Note: the PDK is modified. The flow below ran on IHP SG13G2 with a modified .lib file, in which the cells' delays, pin capacitances and power were randomly rescaled. The results are therefore not those of the original IHP SG13G2. The other PDK files (.lef, .gds, wire RC) are unchanged.

[src/rtl/dec_digits_if.sv]
// Operand/digit handshake bundle for dec_digits: operand in (v/a/ri), digits out (d/dv/dl/dr).
// master = upstream producer plus downstream digit consumer; slave = the extractor.
interface dec_digits_if #(parameter int W = 20);
  logic         v;
  logic [W-1:0] a;
  logic         ri;
  logic [3:0]   d;
  logic         dv;
  logic         dl;
  logic         dr;

  modport master (output v, a, dr, input ri, d, dv, dl);
  modport slave  (input v, a, dr, output ri, d, dv, dl);
endinterface

[src/rtl/dec_digits.sv]
// Bit-serial binary-to-decimal digit extractor: restoring divide-by-10, one quotient bit per clock,
// digits emitted LSD first. Optional macro DEC_PAD_EN zero-pads every operand to N_DIG digits.
module dec_digits #(
  parameter int W     = 20,
  parameter int N_DIG = 7
) (
  input  logic         t,
  input  logic         c,
  dec_digits_if.slave  bus
);
  localparam int KW = $clog2(W);

  if (N_DIG < 1) begin : g_cfg_err
    $error("N_DIG must be at least 1");
  end

  typedef enum logic [1:0] {S_IDLE, S_DIV, S_EMIT} state_t;

  state_t          r_state;
  logic [W-1:0]    r_q;
  logic [4:0]      r_rm;
  logic [KW-1:0]   r_k;
  logic            r_ri;
  logic            r_dv;
  logic            r_dl;
  logic [3:0]      r_d;
`ifdef DEC_PAD_EN
  logic [2:0]      r_cnt;
`endif

  logic [4:0]      w_rm_sh;
  logic            w_ge;
  logic [4:0]      w_rm_n;
  logic [W-1:0]    w_q_n;
  logic            w_last;

  // One restoring step: remainder stays <= 9, so 5 bits cover the shifted value.
  assign w_rm_sh = {r_rm[3:0], r_q[W-1]};
  assign w_ge    = (w_rm_sh >= 5'd10);
  assign w_rm_n  = w_ge ? (w_rm_sh - 5'd10) : w_rm_sh;
  assign w_q_n   = {r_q[W-2:0], w_ge};
`ifdef DEC_PAD_EN
  assign w_last  = (r_cnt == 3'(N_DIG - 1));
`else
  assign w_last  = (w_q_n == '0);
`endif

  always_ff @(posedge t or posedge c) begin
    if (c) begin
      r_state <= S_IDLE;
      r_q     <= '0;
      r_rm    <= '0;
      r_k     <= '0;
      r_ri    <= 1'b0;
      r_dv    <= 1'b0;
      r_dl    <= 1'b0;
      r_d     <= '0;
`ifdef DEC_PAD_EN
      r_cnt   <= '0;
`endif
    end else begin
      case (r_state)
        S_IDLE: begin
          r_ri <= 1'b1;
          if (r_ri && bus.v) begin
            r_q     <= bus.a;
            r_rm    <= '0;
            r_k     <= KW'(W - 1);
            r_ri    <= 1'b0;
            r_state <= S_DIV;
`ifdef DEC_PAD_EN
            r_cnt   <= '0;
`endif
          end
        end
        S_DIV: begin
          r_q  <= w_q_n;
          r_rm <= w_rm_n;
          r_k  <= r_k - 1'b1;
          if (r_k == '0) begin
            r_state <= S_EMIT;
            r_dv    <= 1'b1;
            r_d     <= w_rm_n[3:0];
            r_dl    <= w_last;
          end
        end
        S_EMIT: begin
          if (bus.dr) begin
            r_dv <= 1'b0;
            r_d  <= '0;
            r_dl <= 1'b0;
            if (r_dl) begin
              r_ri    <= 1'b1;
              r_state <= S_IDLE;
            end else begin
              // Quotient is kept: the next pass divides what is left by 10 again.
              r_rm    <= '0;
              r_k     <= KW'(W - 1);
              r_state <= S_DIV;
`ifdef DEC_PAD_EN
              r_cnt   <= r_cnt + 1'b1;
`endif
            end
          end
        end
        default: r_state <= S_IDLE;
      endcase
    end
  end

  assign bus.ri = r_ri;
  assign bus.dv = r_dv;
  assign bus.d  = r_d;
  assign bus.dl = r_dl;
endmodule

[src/flat_wrapper.sv]
// flat-port wrapper written by rule: the top's interface ports become plain ports
module dec_digits_flat 
#(
  parameter int W     = 20,
  parameter int N_DIG = 7
)
  (t, c, bus_v, bus_a, bus_dr, bus_ri, bus_d, bus_dv, bus_dl);
  dec_digits_if #(.W(W)) bus_i ();
  input  logic t;
  input  logic c;
  input wire logic [$bits(bus_i.v)-1:0] bus_v;
  input wire logic [$bits(bus_i.a)-1:0] bus_a;
  input wire logic [$bits(bus_i.dr)-1:0] bus_dr;
  output wire logic [$bits(bus_i.ri)-1:0] bus_ri;
  output wire logic [$bits(bus_i.d)-1:0] bus_d;
  output wire logic [$bits(bus_i.dv)-1:0] bus_dv;
  output wire logic [$bits(bus_i.dl)-1:0] bus_dl;
  assign bus_i.v = bus_v;
  assign bus_i.a = bus_a;
  assign bus_i.dr = bus_dr;
  assign bus_ri = bus_i.ri;
  assign bus_d = bus_i.d;
  assign bus_dv = bus_i.dv;
  assign bus_dl = bus_i.dl;
  dec_digits #(.W(W), .N_DIG(N_DIG)) u_core (.t(t), .c(c), .bus(bus_i));
endmodule
[config.mk]
export PLATFORM = ihp-sg13g2
export DESIGN_NAME = dec_digits_flat
export DESIGN_NICKNAME = d
export VERILOG_FILES = /design/src/rtl/dec_digits_if.sv /design/src/rtl/dec_digits.sv /design/src/flat_wrapper.sv
export SDC_FILE = /design/constraint.sdc
export NUM_CORES = 1
export LEC_CHECK = 0
export BUFFER_PORTS_ARGS = -buffer_cell sg13g2_buf_4
export CAP_MARGIN = 20
export CORE_MARGIN = 18
export CORE_UTILIZATION = 58
export CTS_BUF_LIST = sg13g2_buf_8
export DETAILED_ROUTE_END_ITERATION = 8
export GPL_TIMING_DRIVEN = 0
export LIB_FILES = /design/modified/sg13g2_stdcell_typ_1p20V_25C.lib
export PLACE_DENSITY = 0.81
export SETUP_SLACK_MARGIN = 0.02
export SKIP_CTS_REPAIR_TIMING = 1
export SYNTH_ARGS = -nofsm -noshare
export SYNTH_HDL_FRONTEND = slang
export SYNTH_SLANG_ARGS = --single-unit
[constraint.sdc]
create_clock -name t -period 1.25 [get_ports t]
set_input_delay 0.125 -clock t [delete_from_list [all_inputs] [get_ports t]]
set_output_delay 0.125 -clock t [all_outputs]
set_load 0.02 [all_outputs]
[ihp-sg13g2_excerpts/config.mk]
# Some lines of ihp-sg13g2/config.mk
# The design's config.mk overrides what is set with ?=.
export DONT_USE_CELLS += \
sg13g2_lgcp_1 \
sg13g2_sighold \
sg13g2_slgcp_1 \
sg13g2_dfrbp_2
export IO_PLACER_V ?= Metal2
export IO_PLACER_H ?= Metal3
export MIN_ROUTING_LAYER    ?= Metal2
export MAX_ROUTING_LAYER    ?= Metal5
[ihp-sg13g2_excerpts/tech.lef]
# Some lines of ihp-sg13g2/lef/sg13g2_tech.lef
LAYER Metal1
  TYPE ROUTING ;
  DIRECTION HORIZONTAL ;
  PITCH 0.42 ;
  WIDTH 0.16 ;
END Metal1
LAYER Metal2
  TYPE ROUTING ;
  DIRECTION VERTICAL ;
  PITCH 0.48 ;
  WIDTH 0.20 ;
END Metal2
LAYER Metal3
  TYPE ROUTING ;
  DIRECTION HORIZONTAL ;
  PITCH 0.42 ;
  WIDTH 0.20 ;
END Metal3
LAYER Metal4
  TYPE ROUTING ;
  DIRECTION VERTICAL ;
  PITCH 0.48 ;
  WIDTH 0.20 ;
END Metal4
LAYER Metal5
  TYPE ROUTING ;
  DIRECTION HORIZONTAL ;
  PITCH 0.42 ;
  WIDTH 0.20 ;
END Metal5
# Some lines of ihp-sg13g2/lef/sg13g2_stdcell.lef
SITE CoreSite
  CLASS CORE ;
  SIZE 0.48 BY 3.78 ;
END CoreSite
[ihp-sg13g2_excerpts/setRC.tcl]
# Some lines of ihp-sg13g2/setRC.tcl
# Resistance in kohm and capacitance in pF, per um of wire. Final timing uses extracted values instead.
set_layer_rc -layer Metal2 -resistance 2.53519E-03 -capacitance 1.69121E-04
set_layer_rc -layer Metal3 -resistance 1.54329E-03 -capacitance 1.82832E-04
set_layer_rc -layer Metal4 -resistance 6.31424E-04 -capacitance 1.66454E-04
set_layer_rc -layer Metal5 -resistance 6.84051E-04 -capacitance 8.57431E-05
set_wire_rc -signal -resistance 2.07259E-03 -capacitance 1.73072E-04
set_wire_rc -clock -resistance 2.48603E-03 -capacitance 1.44812E-04
[ihp-sg13g2_excerpts/modified/cells.lib]
/* Modified .lib (not the original IHP SG13G2 values) */
/* Excerpt of the modified library that the flow read. Cells: for some kinds of gate, the type with
   the most total area after synthesis of run 1. It also covers part of the worst setup path after
   synthesis of run 1. Some of that path's arcs have their delay table, with only the index points
   near the path's slews and loads. Where several tables fit an arc's edges, the slowest sets its
   delay; tables that set no delay on this path are left out. The other tables are samples, cut to
   their first index points. Other cells, attributes and tables are omitted. */
/* /design/modified/sg13g2_stdcell_typ_1p20V_25C.lib (modified) */
library (sg13g2_stdcell_typ_1p20V_25C) {
  delay_model : table_lookup;
  capacitive_load_unit (1,pf);
  leakage_power_unit : "1pW";
  time_unit : "1ns";
  voltage_unit : "1V";
  nom_voltage : 1.2;
  power_lut_template (POWER_7x7ds1) {
    variable_1 : input_transition_time;
    variable_2 : total_output_net_capacitance;
  }
  lu_table_template (TIMING_DELAY_7x7ds1) {
    variable_1 : input_net_transition;
    variable_2 : total_output_net_capacitance;
  }
  power_lut_template (passive_POWER_7x1ds1) {
    variable_1 : input_transition_time;
  }
  cell (sg13g2_a21o_1) {
    area : 12.7008;
    cell_leakage_power : 112.39;
    pin (X) {
      direction : "output";
      function : "((A1*A2)+B1)";
      max_capacitance : 0.3;
      timing () {
        related_pin : "A1";
        timing_sense : positive_unate;
        timing_type : combinational;
        cell_rise (TIMING_DELAY_7x7ds1) {
          index_1 ("0.0186, 0.0966, 0.174");
          index_2 ("0.001, 0.0234");
          values ( \
            "0.0969224, 0.181752", \
            "0.139972, 0.224951", \
            "0.17048, 0.256807" \
          );
        }
      }
    }
    pin (A1) {
      direction : "input";
      capacitance : 0.00233712;
      rise_capacitance : 0.00233058;
      fall_capacitance : 0.00234366;
    }
    pin (A2) {
      direction : "input";
      capacitance : 0.00241431;
      rise_capacitance : 0.0024522;
      fall_capacitance : 0.00237642;
    }
    pin (B1) {
      direction : "input";
      capacitance : 0.0022632;
      rise_capacitance : 0.00231853;
      fall_capacitance : 0.00220789;
    }
  }
  cell (sg13g2_and2_1) {
    area : 9.072;
    cell_leakage_power : 137.61;
    pin (X) {
      direction : "output";
      function : "(A*B)";
      max_capacitance : 0.3;
      timing () {
        related_pin : "A";
        timing_sense : positive_unate;
        timing_type : combinational;
        cell_rise (TIMING_DELAY_7x7ds1) {
          index_1 ("0.0966, 0.174");
          index_2 ("0.001, 0.0234");
          values ( \
            "0.0797746, 0.136278", \
            "0.0968849, 0.154058" \
          );
        }
      }
    }
    pin (A) {
      direction : "input";
      capacitance : 0.0030765;
      rise_capacitance : 0.00307869;
      fall_capacitance : 0.0030743;
    }
    pin (B) {
      direction : "input";
      capacitance : 0.00306871;
      rise_capacitance : 0.00313329;
      fall_capacitance : 0.00300412;
    }
  }
  cell (sg13g2_buf_2) {
    area : 9.072;
    cell_leakage_power : 199.7;
    pin (X) {
      direction : "output";
      function : "A";
      max_capacitance : 0.6;
      timing () {
        related_pin : "A";
        timing_sense : positive_unate;
        timing_type : combinational;
        cell_rise (TIMING_DELAY_7x7ds1) {
          index_1 ("0.0186, 0.0966, 0.174");
          index_2 ("0.001, 0.0468");
          values ( \
            "0.0639179, 0.14387", \
            "0.1066, 0.187784", \
            "0.134216, 0.217089" \
          );
        }
      }
    }
    pin (A) {
      direction : "input";
      capacitance : 0.00259307;
      rise_capacitance : 0.00263637;
      fall_capacitance : 0.00254976;
    }
  }
  cell (sg13g2_dfrbpq_1) {
    area : 48.9888;
    cell_leakage_power : 678.986;
    pin (Q) {
      direction : "output";
      function : "IQ";
      max_capacitance : 0.3;
      timing () {
        related_pin : "CLK";
        timing_sense : non_unate;
        timing_type : rising_edge;
        cell_rise (TIMING_DELAY_7x7ds1) {
          index_1 ("0.0186, 0.0966");
          index_2 ("0.001, 0.0234, 0.039");
          values ( \
            "0.186011, 0.263652, 0.315198", \
            "0.230721, 0.309045, 0.360729" \
          );
        }
      }
    }
    pin (CLK) {
      direction : "input";
      capacitance : 0.00324053;
      rise_capacitance : 0.00347414;
      fall_capacitance : 0.00296797;
      internal_power () {
        rise_power (passive_POWER_7x1ds1) {
          index_1 ("0.0186, 0.0966");
          values ( \
            "0.0109363, 0.0105539" \
          );
        }
      }
    }
    pin (D) {
      direction : "input";
      capacitance : 0.00166096;
      rise_capacitance : 0.00164915;
      fall_capacitance : 0.00167277;
    }
    pin (RESET_B) {
      direction : "input";
      capacitance : 0.00595139;
      rise_capacitance : 0.00596301;
      fall_capacitance : 0.0059417;
    }
    ff (IQ,IQN) {
      clear : "RESET_B'";
      clocked_on : "CLK";
      next_state : "D";
    }
  }
  cell (sg13g2_inv_1) {
    area : 5.4432;
    cell_leakage_power : 81.9042;
    pin (Y) {
      direction : "output";
      function : "!(A)";
      max_capacitance : 0.3;
      timing () {
        related_pin : "A";
        timing_sense : negative_unate;
        timing_type : combinational;
        cell_rise (TIMING_DELAY_7x7ds1) {
          index_1 ("0.0186, 0.0966");
          index_2 ("0.001, 0.0234, 0.039");
          values ( \
            "0.01748, 0.0721624, 0.108916", \
            "0.0338584, 0.108272, 0.146491" \
          );
        }
      }
    }
    pin (A) {
      direction : "input";
      capacitance : 0.00289612;
      rise_capacitance : 0.00294839;
      fall_capacitance : 0.00284387;
    }
  }
  cell (sg13g2_mux2_1) {
    area : 18.144;
    cell_leakage_power : 177.364;
    pin (X) {
      direction : "output";
      function : "(!S*A0)+(S*A1)";
      max_capacitance : 0.3;
      timing () {
        related_pin : "S";
        timing_sense : negative_unate;
        timing_type : combinational;
        when : "(A0 * !A1)";
        cell_fall (TIMING_DELAY_7x7ds1) {
          index_1 ("0.0966, 0.174, 0.3294");
          index_2 ("0.001, 0.0234");
          values ( \
            "0.168552, 0.233237", \
            "0.189401, 0.25397", \
            "0.219306, 0.283968" \
          );
        }
      }
      internal_power () {
        related_pin : "S";
        rise_power (POWER_7x7ds1) {
          index_1 ("0.0186, 0.0966");
          index_2 ("0.001, 0.0234");
          values ( \
            "0.00934907, 0.00974109", \
            "0.00925499, 0.00962713" \
          );
        }
      }
    }
    pin (A0) {
      direction : "input";
      capacitance : 0.00241908;
      rise_capacitance : 0.00245602;
      fall_capacitance : 0.00238213;
    }
    pin (A1) {
      direction : "input";
      capacitance : 0.00250961;
      rise_capacitance : 0.0025464;
      fall_capacitance : 0.00247282;
    }
    pin (S) {
      direction : "input";
      capacitance : 0.00439377;
      rise_capacitance : 0.00443403;
      fall_capacitance : 0.00435351;
    }
  }
  cell (sg13g2_nand2_1) {
    area : 7.2576;
    cell_leakage_power : 106.432;
    pin (Y) {
      direction : "output";
      function : "!(A*B)";
      max_capacitance : 0.3;
      timing () {
        related_pin : "A";
        timing_sense : negative_unate;
        timing_type : combinational;
        cell_rise (TIMING_DELAY_7x7ds1) {
          index_1 ("0.0186, 0.0966");
          index_2 ("0.001, 0.0234, 0.039");
          values ( \
            "0.0197647, 0.0755685, 0.113184", \
            "0.0380239, 0.112676, 0.151633" \
          );
        }
      }
    }
    pin (A) {
      direction : "input";
      capacitance : 0.00245304;
      rise_capacitance : 0.00248849;
      fall_capacitance : 0.00241759;
    }
    pin (B) {
      direction : "input";
      capacitance : 0.0025314;
      rise_capacitance : 0.00263163;
      fall_capacitance : 0.00243117;
    }
  }
  cell (sg13g2_nor2_1) {
    area : 7.2576;
    cell_leakage_power : 105.313;
    pin (Y) {
      direction : "output";
      function : "!(A+B)";
      max_capacitance : 0.3;
      timing () {
        related_pin : "B";
        timing_sense : negative_unate;
        timing_type : combinational;
        cell_rise (TIMING_DELAY_7x7ds1) {
          index_1 ("0.0186, 0.0966");
          index_2 ("0.001, 0.0234");
          values ( \
            "0.0269372, 0.127592", \
            "0.0443219, 0.154423" \
          );
        }
      }
    }
    pin (A) {
      direction : "input";
      capacitance : 0.00270621;
      rise_capacitance : 0.00268084;
      fall_capacitance : 0.00273157;
    }
    pin (B) {
      direction : "input";
      capacitance : 0.00259796;
      rise_capacitance : 0.00266357;
      fall_capacitance : 0.00253235;
    }
  }
  cell (sg13g2_o21ai_1) {
    area : 9.072;
    cell_leakage_power : 157.034;
    pin (Y) {
      direction : "output";
      function : "!((A1+A2)*B1)";
      max_capacitance : 0.3;
      timing () {
        related_pin : "A1";
        timing_sense : negative_unate;
        timing_type : combinational;
        cell_rise (TIMING_DELAY_7x7ds1) {
          index_1 ("0.0186, 0.0966, 0.174");
          index_2 ("0.001, 0.0234");
          values ( \
            "0.0541416, 0.181138", \
            "0.0772321, 0.207386", \
            "0.092246, 0.22985" \
          );
        }
      }
      internal_power () {
        related_pin : "B1";
        rise_power (POWER_7x7ds1) {
          index_1 ("0.0186, 0.0966");
          index_2 ("0.001, 0.0234, 0.039");
          values ( \
            "0.00172614, 0.00224959, 0.00224182", \
            "0.00156982, 0.00200902, 0.00204874" \
          );
        }
      }
    }
    pin (A1) {
      direction : "input";
      capacitance : 0.00377614;
      rise_capacitance : 0.00387988;
      fall_capacitance : 0.00367239;
    }
    pin (A2) {
      direction : "input";
      capacitance : 0.00374147;
      rise_capacitance : 0.00395084;
      fall_capacitance : 0.0035321;
    }
    pin (B1) {
      direction : "input";
      capacitance : 0.00359479;
      rise_capacitance : 0.00369557;
      fall_capacitance : 0.003494;
    }
  }
  cell (sg13g2_or4_1) {
    area : 14.5152;
    cell_leakage_power : 187.405;
    pin (X) {
      direction : "output";
      function : "(A+B+C+D)";
      max_capacitance : 0.3;
      timing () {
        related_pin : "A";
        timing_sense : positive_unate;
        timing_type : combinational;
        cell_rise (TIMING_DELAY_7x7ds1) {
          index_1 ("0.0186, 0.0966");
          index_2 ("0.001, 0.0234");
          values ( \
            "0.06755, 0.137191", \
            "0.11063, 0.180118" \
          );
        }
      }
    }
    pin (A) {
      direction : "input";
      capacitance : 0.00214792;
      rise_capacitance : 0.00215885;
      fall_capacitance : 0.00213698;
    }
    pin (B) {
      direction : "input";
      capacitance : 0.00207263;
      rise_capacitance : 0.00210177;
      fall_capacitance : 0.00204351;
    }
    pin (C) {
      direction : "input";
      capacitance : 0.00204544;
      rise_capacitance : 0.00208776;
      fall_capacitance : 0.00200314;
    }
    pin (D) {
      direction : "input";
      capacitance : 0.0019773;
      rise_capacitance : 0.00206385;
      fall_capacitance : 0.00189075;
    }
  }
  cell (sg13g2_xnor2_1) {
    area : 14.5152;
    cell_leakage_power : 259.04;
    pin (Y) {
      direction : "output";
      function : "!(A^B)";
      max_capacitance : 0.3;
      timing () {
        related_pin : "A";
        timing_sense : non_unate;
        timing_type : combinational;
        cell_rise (TIMING_DELAY_7x7ds1) {
          index_1 ("0.0186, 0.0966");
          index_2 ("0.001, 0.0234");
          values ( \
            "0.069083, 0.236747", \
            "0.104061, 0.2776" \
          );
        }
      }
    }
    pin (A) {
      direction : "input";
      capacitance : 0.00477852;
      rise_capacitance : 0.00480673;
      fall_capacitance : 0.00475031;
    }
    pin (B) {
      direction : "input";
      capacitance : 0.00432506;
      rise_capacitance : 0.00434317;
      fall_capacitance : 0.00430696;
    }
  }
}
The following results are with the modified .lib, not the original.
=== After elaboration in Yosys (flattened, before gate mapping) ===
Cells that the tools add are included.

* Register bits after elaboration: 38
* Input port bits: 24
* Output and inout port bits: 7
* Word-level logic and storage cells: 59

* $add $sub $neg: 2
* Magnitude comparators: 1
* Eq/ne operators: 7
* Muxes and demuxes: 28
* Reductions and logical operators: 13

{| class="wikitable"
|+ Operator list
! kind !! number
|-
| $pmux 20 s2 || 1
|-
| $mux 4 || 6
|-
| $logic_not 20->1 || 1
|-
| $mux 20 || 1
|-
| $mux 5 || 3
|-
| $pmux 5 s3 || 1
|-
| $pmux 4 s3 || 1
|-
| $reduce_and 3->1 || 3
|-
| $pmux 4 s2 || 1
|-
| $mux 1 || 7
|-
| $mux 2 || 3
|-
| $ne 2x1->1 const B || 3
|-
| $pmux 1 s2 || 3
|-
| $pmux 2 s3 || 1
|-
| $reduce_bool 2->1 || 3
|-
| $ge 5x4->1 const B || 1
|-
| $logic_not 5->1 || 1
|-
| $sub 5x1->5 const B || 1
|-
| $ne 2x2->1 const B || 2
|-
| $reduce_and 4->1 || 1
|-
| $sub 4x4->4 const B || 1
|-
| $reduce_bool 3->1 || 1
|-
| $eq 2x1->1 const B || 1
|-
| $eq 2x2->1 const B || 1
|-
| other kinds (3) || 3
|}

=== Depth between registers and ports, before layout ===
Gate-level depths: netlist of run 1.

* Depth after elaboration: 4
* Mapped depth: 7
* Mapped depth without buffers: 4

=== Worst setup path before layout of run 1 ===
Ideal clock, no wire load.

* Path kind: register to register
* From: reg u_core.r_ri, in the netlist u_core.bus.ri
* To: reg u_core.r_q[1]
* Setup time: 0.145 ns
* Data arrival time: 0.953 ns
* Data required time: 1.105 ns
* Setup slack: 0.152 ns
* Stages on the path, launching flop included: 7
* Buffers on the path: 2
* Clock period less this slack: 1.098 ns
* Cells stage by stage: dfrbpq_1 -> and2_1 -> nor2_1 -> nor2_1 -> buf_2 -> buf_2 -> mux2_1

* Longest elaborated chain between the ends: 3

{| class="wikitable"
|+ RTL lines
! element !! RTL line !! RTL
|-
| from (decl) || dec_digits.sv:23 || <nowiki>logic r_ri;</nowiki>
|-
| from (signal assigned) || dec_digits.sv:54 || <nowiki>r_ri <= 1'b0;</nowiki>
|-
| from (signal assigned) || dec_digits.sv:64 || <nowiki>r_ri <= 1'b1;</nowiki>
|-
| from (signal assigned) || dec_digits.sv:69 || <nowiki>r_ri <= 1'b0;</nowiki>
|-
| $logic_and 1x1->1 || dec_digits.sv:65 || <nowiki>if (r_ri && bus.v) begin</nowiki>
|-
| $ne 2x1->1 (no source line) || -- ||
|-
| $reduce_and 2->1 (no source line) || -- ||
|-
| to (signal assigned) || dec_digits.sv:66 || <nowiki>r_q <= bus.a;</nowiki>
|-
| to (signal assigned) || dec_digits.sv:77 || <nowiki>r_q <= w_q_n;</nowiki>
|-
| to (decl) || dec_digits.sv:20 || <nowiki>logic [W-1:0] r_q;</nowiki>
|}

Every way passes these cells.
A chain may end at the register's enable or synchronous reset.

=== Worst setup path in the final report of run 1 ===
* From: reg u_core.r_state[0]
* To: reg u_core.r_rm[0]

* Longest elaborated chain between the ends: 3
* Elaborated cells on any way between the ends: 9
* Those cells by class: 5 x eq/ne; 1 x mux; 3 x reduce/logical

{| class="wikitable"
|+ RTL lines
! element !! RTL line !! RTL
|-
| from (decl) || dec_digits.sv:19 || <nowiki>state_t r_state;</nowiki>
|-
| from (signal assigned) || dec_digits.sv:50 || <nowiki>r_state <= S_IDLE;</nowiki>
|-
| from (signal assigned) || dec_digits.sv:70 || <nowiki>r_state <= S_DIV;</nowiki>
|-
| from (signal assigned) || dec_digits.sv:81 || <nowiki>r_state <= S_EMIT;</nowiki>
|-
| $eq 2x2->1, or another cell as far along || dec_digits.sv:62 || <nowiki>case (r_state)</nowiki>
|-
| $ne 2x2->1 (no source line), or another cell as far along || -- ||
|-
| $reduce_and 4->1 (no source line) || -- ||
|-
| to (signal assigned) || dec_digits.sv:78 || <nowiki>r_rm <= w_rm_n;</nowiki>
|-
| to (decl) || dec_digits.sv:21 || <nowiki>logic [4:0] r_rm;</nowiki>
|}

Parallel ways exist; a longest one is shown, timed or not.

=== The excerpt's cells in the synthesized netlist of run 1 ===
{| class="wikitable"
|+ Cells by type
! cell !! number !! area (um2)
|-
| dfrbpq_1 || 38 || 1861.6
|-
| mux2_1 || 39 || 707.6
|-
| o21ai_1 || 16 || 145.2
|-
| a21o_1 || 7 || 88.9
|-
| nor2_1 || 9 || 65.3
|-
| buf_2 || 7 || 63.5
|-
| nand2_1 || 7 || 50.8
|-
| inv_1 || 6 || 32.7
|-
| or4_1 || 2 || 29.0
|-
| and2_1 || 3 || 27.2
|-
| xnor2_1 || 1 || 14.5
|-
| other types (14) || 35 || 350.1
|-
| all cells || 170 || 3436.4
|}

=== Worst setup path after synthesis of run 1, arc by arc ===
Ideal clock, no wire load.

* Path kind: register to register
* Clock arrival at the launching flip-flop: 0.0000 ns

{| class="wikitable"
|+ Arc by arc
! cell !! arc !! edge in and out !! input transition (ns) !! load (pF) !! cell delay (ns) !! arrival at the output (ns)
|-
| dfrbpq_1 || CLK -> Q || rise -> rise || 0.0000 || 0.0281 || 0.2683 || 0.2683
|-
| and2_1 || A -> X || rise -> rise || 0.1451 || 0.0079 || 0.1080 || 0.3763
|-
| nor2_1 || B -> Y || rise -> fall || 0.0396 || 0.0061 || 0.0311 || 0.4074
|-
| nor2_1 || B -> Y || fall -> rise || 0.0301 || 0.0026 || 0.0370 || 0.4443
|-
| buf_2 || A -> X || rise -> rise || 0.0343 || 0.0425 || 0.1453 || 0.5896
|-
| buf_2 || A -> X || rise -> rise || 0.1094 || 0.0443 || 0.1882 || 0.7778
|-
| mux2_1 || S -> X || rise -> fall || 0.1141 || 0.0017 || 0.1752 || 0.9530
|}

* Data arrival time: 0.9530 ns
* Data required time: 1.1051 ns
* Setup slack: 0.1520 ns

The following results are with the modified .lib, not the original.
==> impl_metrics.toml, run 1 <==
[outcome]
status = "complete, but fails checks"
violations = "negative setup slack"

[route]
drt_iter0_drc = 131
routed.top_layer = "Metal5"
finalWirelength_mm = 6.72
first_pass_iters = 4
antenna_left = 0
drc = 0
wl_per_cell_um = 29.7
vias_per_cell = 6.69
dr_wl_metal4_um = 389
route.vias.total = 1513
wl_metal2_mm = 3.81
route.metal3.wl_mm = 2.50

[synth]
syn_area_per_cell_um2 = 20.2
ys_seq_area_share_pct = 54.2
ys_top_cells_by_area = "dfrbpq_1 (54%), mux2_1 (21%), o21ai_1 (4.2%)"
ys_ff_latch = 38
synth.distinct_cells = 25
synth_area_um2 = 3440
ys_warn_count = 1
synthXorXnorAreaFrac_pct = 0.422
yosysTopAreaCell = "dfrbpq_1"
synth_top_area_share_pct = 54.2
synth-simple-area-share_pct = 11.9
synthMuxAreaShare_pct = 20.6
synth_compound_area_share_pct = 9.08
synth_nets = 194
syn_inst = 170
synth_comb_area_leader = "multiplexers"

[worst_setup_path]
cp.required_ns = 1.30
rr_endpoint = "u_core.r_rm[0]$_DFFE_PP0P_"
r2r_setup_slack_ns = -0.007
end_kind = "flop"
start_kind = "flop"
criticalPathCategory = "flop to flop"
r2r_start = "u_core.r_state[0]$_DFFE_PP0P_"
reg2reg_depth = 6
critPathArrivalTime_ns = 1.31
cp_max_fo = 8

[min_path]
whs_path_depth = 2
whs_endpoint = "u_core.r_state[1]$_DFFE_PP0P_"
min_path_type = "input pin to flop"
min_from = "bus_dr"

[clock_network]
cts_buffer_depth = 2
clk-insertion-delay-late_ns = 0.20
clockRootBuffer = "buf_8"
clk_pin_slew_ns = 0.03
cts.sinks = 38
cts_max_level = 3
cts-buffers-inserted = 9
cts_tree = "done"

[timing]
max_freq_ghz = 0.796
setup_viol = 2
period_needed_ns = 1.26
hold_slack_ns = 0.111
worst_slew_pin_slew_ns = 0.308
fin_crit_sh_pct = 101
max-slew-margin-rel_pct = 87.7
timing.final.ws_setup_ns = -0.00702
clock_skew_ns = 0.00254
timing.final.max_slew_violations = 0
drv_fanout = 0
hold_viol = 0

[global_routing]
grt-ovfl-total = 0
grt_max_degree = 9
grt_pass1_vias = 1517
track_usage_pct = 7.46
antenna_found_initial = 0
grt_pass1_wl_mm = 9.96

[layout]
regArea_um2 = 1870
area_delta_synth_final_pct = 26.9
nets = 250
multiInputGateArea_um2 = 1450
fillers = 218
diodes = 0
final_area_um2 = 4360
layout-drive-gt1-share_pct = 27.4

[power]
combPwrFrac_pct = 36.4
switching_share_pct = 23.9
p_leak_nw = 138
switchingPower_mw = 1.38
p_int_mw = 4.41
clkPwrFrac_pct = 16.8
peakVddDrop_v = 0.0107
power_density_nw_per_um2 = 1330
seqPwrFrac_pct = 46.8

[floorplanning]
dieArea_um2 = 12800
nWellTaps = 0
die_h_um = 113
ios = 31
row_count = 20
start_util_pct = 59.6
coreArea_um2 = 5770
die_w_um = 113

[place]
place_congestion = 0.494
io_buffers = 30
dpl-instance-area_um2 = 3970
dp_hpwl_mm = 4.98

[job]
maxCapViolCount = 0
[Yosys cell counts]
cell type	n
a21o_1	7
nand3b_1	1
xnor2_1	1
nand3_1	2
and2_2	1
and2_1	3
nor2_1	9
a22oi_1	3
nand2b_1	3
dfrbpq_1	38
inv_1	6
buf_1	1
or2_1	1
nand2_1	7
nor2b_1	5
a21oi_1	5
nor3_1	5
o21ai_1	16
nand4_1	1
buf_2	7
or4_1	2
or3_1	1
buf_4	2
mux2_1	39
nor4_1	4
[critical path: stages (launching register included)]
cell,delay (ns)
dfrbpq_1,0.25
buf_8,0.12
a21o_1,0.14
a22oi_1,0.15
buf_2,0.16
buf_4,0.15
a21o_1,0.14
[power by group through the flow]
stage,sequential [mW],combinational [mW],clock (mW)
detailed placement,2.71,1.82,0
CTS,2.70,1.83,0.984
global route,2.76,2.27,1.03
finish,2.71,2.11,0.974
floorplan,2.67,1.31,0
global placement,2.69,1.67,0
[placed cells by master, fill, tap and decap left out, types with 2 or more instances in the layout]
master    count
a21o_1        7
a21oi_1       4
a22oi_1       3
and2_1        3
buf_1         8
buf_2         5
buf_4        34
buf_8        17
dfrbpq_1     35
dfrbpq_2      3
inv_1         8
mux2_1       39
nand2_1       7
nand2b_1      3
nand3_1       2
nor2_1        8
nor2b_1       5
nor3_1        5
nor4_1        4
o21ai_1      16
or4_1         2
[logic make-up after synthesis]
family	after synthesis
compound gates	31
xor+xnor	1
buf+inv	16
flops	38
mux	39
simple gates	45
[metal layers]
layer / vias to the layer above / GRT usage [%]
Metal2: 694 / 20.9
Metal3: 66 / 10.0
Metal4: 4 / 0.343
Metal1: 749 / -
Metal5: - / 0
[sequential cells by signal, summed over array words and instances, names as in the netlist]
signal and flops:
u_core.bus.dv 1, u_core.bus.d 4, u_core.r_k 5, u_core.r_rm 4
u_core.r_q 20, u_core.bus.ri 1, u_core.r_state 2, u_core.bus.dl 1
[metrics by stage]
| step | total power [mW] | TNS (ns) | setup slack, ns | instances | utilization [%] |
|---|---|---|---|---|---|
| finish | 5.79 | -0.00818 | -0.00702 | 226 | 75.6 |
| global route | 6.06 | -0.269 | -0.0665 | 226 | 75.6 |
| CTS | 5.52 | -5.30 | -0.481 | 225 | 72.7 |
| detailed placement | 4.53 | -4.86 | -0.470 | 214 | 68.9 |
| global placement | 4.36 | -2.20 | -0.0629 | 200 | 67.1 |
| floorplan | 3.97 | 0 | 0.152 | 170 | - |
[area by class of cell]
class	count	share of cell area [%]
sequential	38	42.8
multi-input combinational	116	33.3
timing repair buffer	46	14.9
clock buffer	9	4.87
buffer	9	3.12
inverter	6	0.749
clock inverter	2	0.250
[worst max path at each step]
stage	startpoint	cells past startpoint	to
after global routing	u_core.r_state[0]$_DFFE_PP0P_	7	u_core.r_k[4]$_DFFE_PP0P_
after detailed placement	u_core.r_state[0]$_DFFE_PP0P_	9	u_core.r_q[1]$_DFFE_PP0P_
after floorplan	u_core.bus.ri$_DFFE_PP0P_	6	u_core.r_q[1]$_DFFE_PP0P_
final	u_core.r_state[0]$_DFFE_PP0P_	6	u_core.r_rm[0]$_DFFE_PP0P_
after global placement	c	2	u_core.r_q[0]$_DFFE_PP0P_
after CTS	u_core.r_state[0]$_DFFE_PP0P_	9	u_core.r_q[16]$_DFFE_PP0P_
Note: power is estimated with default switching activity, not from simulation.
==> inputs of run 2 (changes only) <==
ABC_AREA = 1   (was not set)
MAX_ROUTING_LAYER = Metal4   (was not set)
PLACE_DENSITY = 0.8   (was 0.81)
The following results are with the modified .lib, not the original.
==> impl_metrics.toml, run 2 <==
[outcome]
status = "completed"

[timing]
hold_viol = 0
timing.final.ws_setup_ns = 0.144
worst_slew_pin_slew_ns = 0.293
drv_fanout = 0
period_needed_ns = 1.11
fin_tns_setup_ns = 0
hold_slack_ns = 0.144
max_freq_ghz = 0.904
timing.final.max_slew_violations = 0
setup_viol = 0
rsz0062_at_grt = "false"
fin_crit_sh_pct = 88.5
clock_skew_ns = 0.00348
max-slew-margin-rel_pct = 88.3

[worst_setup_path]
critPathBufInv = 3
criticalPathCategory = "flop to flop"
end_kind = "flop"
cp_max_fo = 8
slowest_stage = "dfrbpq_1"
r2r_start = "u_core.r_state[0]$_DFFE_PP0P_"
cp.required_ns = 1.29
start_kind = "flop"
cpLargestDelayFamily = "buffers and inverters"
crit_path_frequent_cell = "nand2_1"
path_cells = "nor2_2, nand2_2, nand2_1, buf_8, buf_4, buf_1, nand2_1, o21ai_1"
cp-startpoint = "u_core.r_state[0]$_DFFE_PP0P_"
slowest_delay_ns = 0.24
critPathArrivalTime_ns = 1.15

[global_routing]
antenna_found_initial = 0
grt_pass1_vias = 1879
grt_pass1_wl_mm = 11.2
track_usage_pct = 10.2
grt-ovfl-total = 0
grt_max_degree = 9

[floorplanning]
coreArea_um2 = 5990
nWellTaps = 0
die_w_um = 116
ios = 31
row_count = 20
die_h_um = 116
start_util_pct = 61.5
dieArea_um2 = 13400

[synth]
synth_area_um2 = 3680
ys_seq_area_share_pct = 50.6
synth.distinct_cells = 18
syn_area_per_cell_um2 = 14.0
synthFlopType = "dfrbpq_1"
synth_nets = 287
yosysTopAreaCell = "dfrbpq_1"
ys_ff_latch = 38
ys_top_cells_by_area = "dfrbpq_1 (51%), nand2_1 (12%), o21ai_1 (12%)"
ys_warn_count = 1
synth.most_common_cell = "nand2_1"
synth_top_area_share_pct = 50.6
synthTopCellsByCount = "nand2_1 (61), o21ai_1 (47), dfrbpq_1 (38)"
syn_inst = 263

[clock_network]
cts_tree = "done"
clk-insertion-delay-late_ns = 0.20
cts.sinks = 38
cts_max_level = 3
clk_pin_slew_ns = 0.03
clockRootBuffer = "buf_8"
cts-buffers-inserted = 9
cts_buffer_depth = 2

[layout]
fillers = 270
diodes = 0
area_delta_synth_final_pct = 21.1
final_cell_mix = "nand2_1 (61), o21ai_1 (47), dfrbpq_1 (38)"
final_cell_count_no_fill = 320
top_regs = "u_core.r_q: 20 flops, u_core.r_k: 5 flops"
final_area_um2 = 4450
utilization_pct = 74.4
largest_reg_flops = 20
largest_register = "u_core.r_q"
layout-drive-gt1-share_pct = 18.4
layout_commonest_cell = "nand2_1"
nets = 344

[power]
p_leak_nw = 144
power_density_nw_per_um2 = 1240
peakVddDrop_v = 0.00695
total_power_mw = 5.54

[route]
vias_per_cell = 5.51
wl_per_cell_um = 20.2
drc = 0
finalWirelength_mm = 6.47
route.vias.total = 1762
antenna_left = 0
first_pass_iters = 4
drt_iter0_drc = 100

[place]
dp_hpwl_mm = 5.11
io_buffers = 30
post-place-cells = 309
place_congestion = 0.574
pre_cts_ws_ns = -0.0610
dpl-instance-area_um2 = 4230

[min_path]
min_from = "bus_a[15]"
min_path_type = "input pin to flop"

[job]
maxCapViolCount = 0
## run 2: changes by cell type in the layout (fill, tap and decap cells not counted), sizes merged, moves of 4 or more
cell   before  now
a21o        7    0
and2        4    0
inv         8   39
mux2       39    0
nand2       7   64
nand3       2   11
nor2        9   34
o21ai      16   47
## run 2: cell families (layout without fill, tap and decap cells)
| logic type | count (synthesis) | after routing | share of synthesized area, % |
|---|---|---|---|
| buffers and inverters | 47 | 104 | 9.57 |
| DFF | 38 | 38 | 50.6 |
| AOI/OAI and AO/OA | 52 | 52 | 12.8 |
| and+or+nand+nor | 126 | 126 | 27.0 |
## run 2: final cells by class
class	count	area, µm²	share of cell area (%)
plain buffers	10	145	3.26
clock buffers	9	212	4.77
clock inverters	2	10.9	0.244
inverters	37	207	4.64
multi-input cells	178	1470	32.9
flip-flops and latches	38	1860	41.8
repair buffers	46	552	12.4
## run 2: final timing paths
| path | cells past startpoint | slack, ns | endpoint |
|---|---|---|---|
| worst min register to register | 2 | 0.32 | u_core.r_q[3]$_DFFE_PP0P_ |
| worst min-delay path | 3 | 0.14 | u_core.r_q[15]$_DFFE_PP0P_ |
| worst max register to register | 8 | 0.14 | u_core.r_q[14]$_DFFE_PP0P_ |
| worst max-delay path | 8 | 0.14 | u_core.r_q[14]$_DFFE_PP0P_ |
| min in group asynchronous | 3 | 0.34 | u_core.r_k[4]$_DFFE_PP0P_ |
| max in group asynchronous | 5 | 0.18 | u_core.r_q[10]$_DFFE_PP0P_ |
## run 2: metal layers
metal | part of all wire [%] | global-route usage [%] | vias up | wire, µm
Metal5 | 0 | - | - | 0
Metal4 | 1.6 | 0 | 0 | 103
Metal3 | 44 | 11.7 | 24 | 2830
Metal2 | 55 | 18.3 | 765 | 3540
Metal1 | - | - | 973 | -
## run 2: power breakdown
| part | internal (mW) | switching (mW) |
|---|---|---|
| Combinational | 0.907 | 0.991 |
| Sequential | 2.45 | 0.221 |
| Clock | 0.637 | 0.334 |
## run 2: worst reg2reg max path, stage delays in order (launching register included)
cell      delay, ns
dfrbpq_1       0.24
nor2_2         0.07
nand2_2        0.06
nand2_1        0.06
buf_8          0.10
buf_4          0.10
buf_1          0.20
nand2_1        0.08
o21ai_1        0.04
==> inputs of run 3 (changes only) <==
clock period = 1.1 ns   (was 1.25 ns; I/O delays follow)
The following results are with the modified .lib, not the original.
==> impl_metrics.toml, run 3 (synthesized netlist as in run 2, its figures left out) <==
[outcome]
status = "completed"

[layout]
final_cell_mix = "nand2_1 (61), o21ai_1 (47), dfrbpq_1 (38)"
regArea_um2 = 1860
multiInputGateArea_um2 = 1470
utilization_pct = 75.1
layout-drive-gt1-share_pct = 22.2
largest_reg_flops = 20
fillers = 268
final_cell_count_no_fill = 320
layout_commonest_cell = "nand2_1"
diodes = 0
top_regs = "u_core.r_q: 20 flops, u_core.r_k: 5 flops"
largest_register = "u_core.r_q"
area_delta_synth_final_pct = 22.2
nets = 344

[timing]
worst_slew_pin_slew_ns = 0.293
max-slew-margin-rel_pct = 88.3
setup_viol = 0
hold_viol = 0
rsz0062_at_grt = "false"
hold_slack_ns = 0.129
fin_tns_setup_ns = 0
period_needed_ns = 1.02
fin_crit_sh_pct = 92.3
drv_fanout = 0
max_freq_ghz = 0.985
clock_skew_ns = 0.00347
timing.final.max_slew_violations = 0

[clock_network]
cts-buffers-inserted = 9
clockRootBuffer = "buf_8"
clk-insertion-delay-late_ns = 0.20
cts.sinks = 38
cts_max_level = 3
cts_tree = "done"
cts_buffer_depth = 2
clk_pin_slew_ns = 0.03

[floorplanning]
dieArea_um2 = 13400
row_count = 20
nWellTaps = 0
coreArea_um2 = 5990
ios = 31
die_h_um = 116
start_util_pct = 61.5
die_w_um = 116

[worst_setup_path]
r2r_setup_slack_ns = 0.08
path_cells = "nor2_2, nand2_2, nand2_1, buf_8, buf_8, buf_2, nand3_1, nand2b_1"
cp.required_ns = 1.16
end_kind = "flop"
cp_max_fo = 8
criticalPathCategory = "flop to flop"
slowest_delay_ns = 0.24
critPathBufInv = 3
reg2reg_depth = 8
critPathArrivalTime_ns = 1.07
slowest_stage = "dfrbpq_1"
cp_num_cells = 8
start_kind = "flop"
cpLargestDelayFamily = "simple AND/OR/NAND/NOR gates"
crit_path_frequent_cell = "buf_8"

[global_routing]
grt_pass1_wl_mm = 11.2
track_usage_pct = 10.2
antenna_found_initial = 0
grt_pass1_vias = 1879
grt_max_degree = 9
grt-ovfl-total = 0

[route]
vias_per_cell = 5.47
drc = 0
wl_metal2_mm = 3.59
routed.top_layer = "Metal4"
finalWirelength_mm = 6.51
route.metal3.wl_mm = 2.82
first_pass_iters = 4
wl_per_cell_um = 20.3
route.vias.total = 1749
dr_wl_metal4_um = 93
antenna_left = 0
drt_iter0_drc = 90

[power]
power_density_nw_per_um2 = 1420
p_leak_nw = 143
total_power_mw = 6.37
peakVddDrop_v = 0.00862

[job]
maxCapViolCount = 0

[place]
place_congestion = 0.574
dp_hpwl_mm = 5.11
io_buffers = 30
post-place-cells = 309

[min_path]
whs_path_depth = 3
min_path_type = "input pin to flop"
-- run 3: changes by cell type in the layout (fill, tap and decap cells not counted) --
cell	before	now
a21oi_2	0	1
buf_1	16	5
buf_4	32	35
a21oi_1	5	4
buf_2	5	13
-- run 3: area by class of cell --
type                    count  share of cell area [%]
clock buffers               9                    4.72
clock inverters             2                   0.242
inverters                  37                    4.60
repair buffers             46                    13.1
flip-flops and latches     38                    41.4
plain buffers              10                    3.23
multi-input cells         178                    32.7
-- run 3: report_power, final --
group	internal, mW	switching [mW]
registers	2.79	0.252
clock network	0.724	0.381
logic	1.09	1.13
total	4.60	1.77
-- run 3: routing by layer --
| layer | global-route usage (%) | up-vias |
|---|---|---|
| Metal4 | 0 | 0 |
| Metal2 | 18.3 | 761 |
| Metal5 | - | - |
| Metal3 | 11.7 | 16 |
| Metal1 | - | 972 |
-- run 3: per-stage QoR --
stage	setup slack [ns]	instance area, µm²
CTS	-0.0140	4450
global route	0.0250	4500
finish	0.0843	4500
detailed placement	-0.196	4230
global placement	-0.226	4120
floorplan	0.0654	3680
-- run 3: path summary, 6_finish.rpt --
check	startpoint	endpoint
setup / recovery	u_core.r_state[0]$_DFFE_PP0P_	u_core.r_rm[3]$_DFFE_PP0P_
hold / removal	bus_a[15]	u_core.r_q[15]$_DFFE_PP0P_
setup reg to reg	u_core.r_state[0]$_DFFE_PP0P_	u_core.r_rm[3]$_DFFE_PP0P_
hold reg to reg	u_core.r_q[3]$_DFFE_PP0P_	u_core.r_q[3]$_DFFE_PP0P_
max in group asynchronous	c	u_core.r_q[14]$_DFFE_PP0P_
min in group asynchronous	c	u_core.r_k[4]$_DFFE_PP0P_
-- run 3: worst reg2reg max path: stages, from the launching register on --
cell	delay, ns
dfrbpq_1	0.24
nor2_2	0.07
nand2_2	0.06
nand2_1	0.06
buf_8	0.10
buf_8	0.08
buf_2	0.14
nand3_1	0.09
nand2b_1	0.04
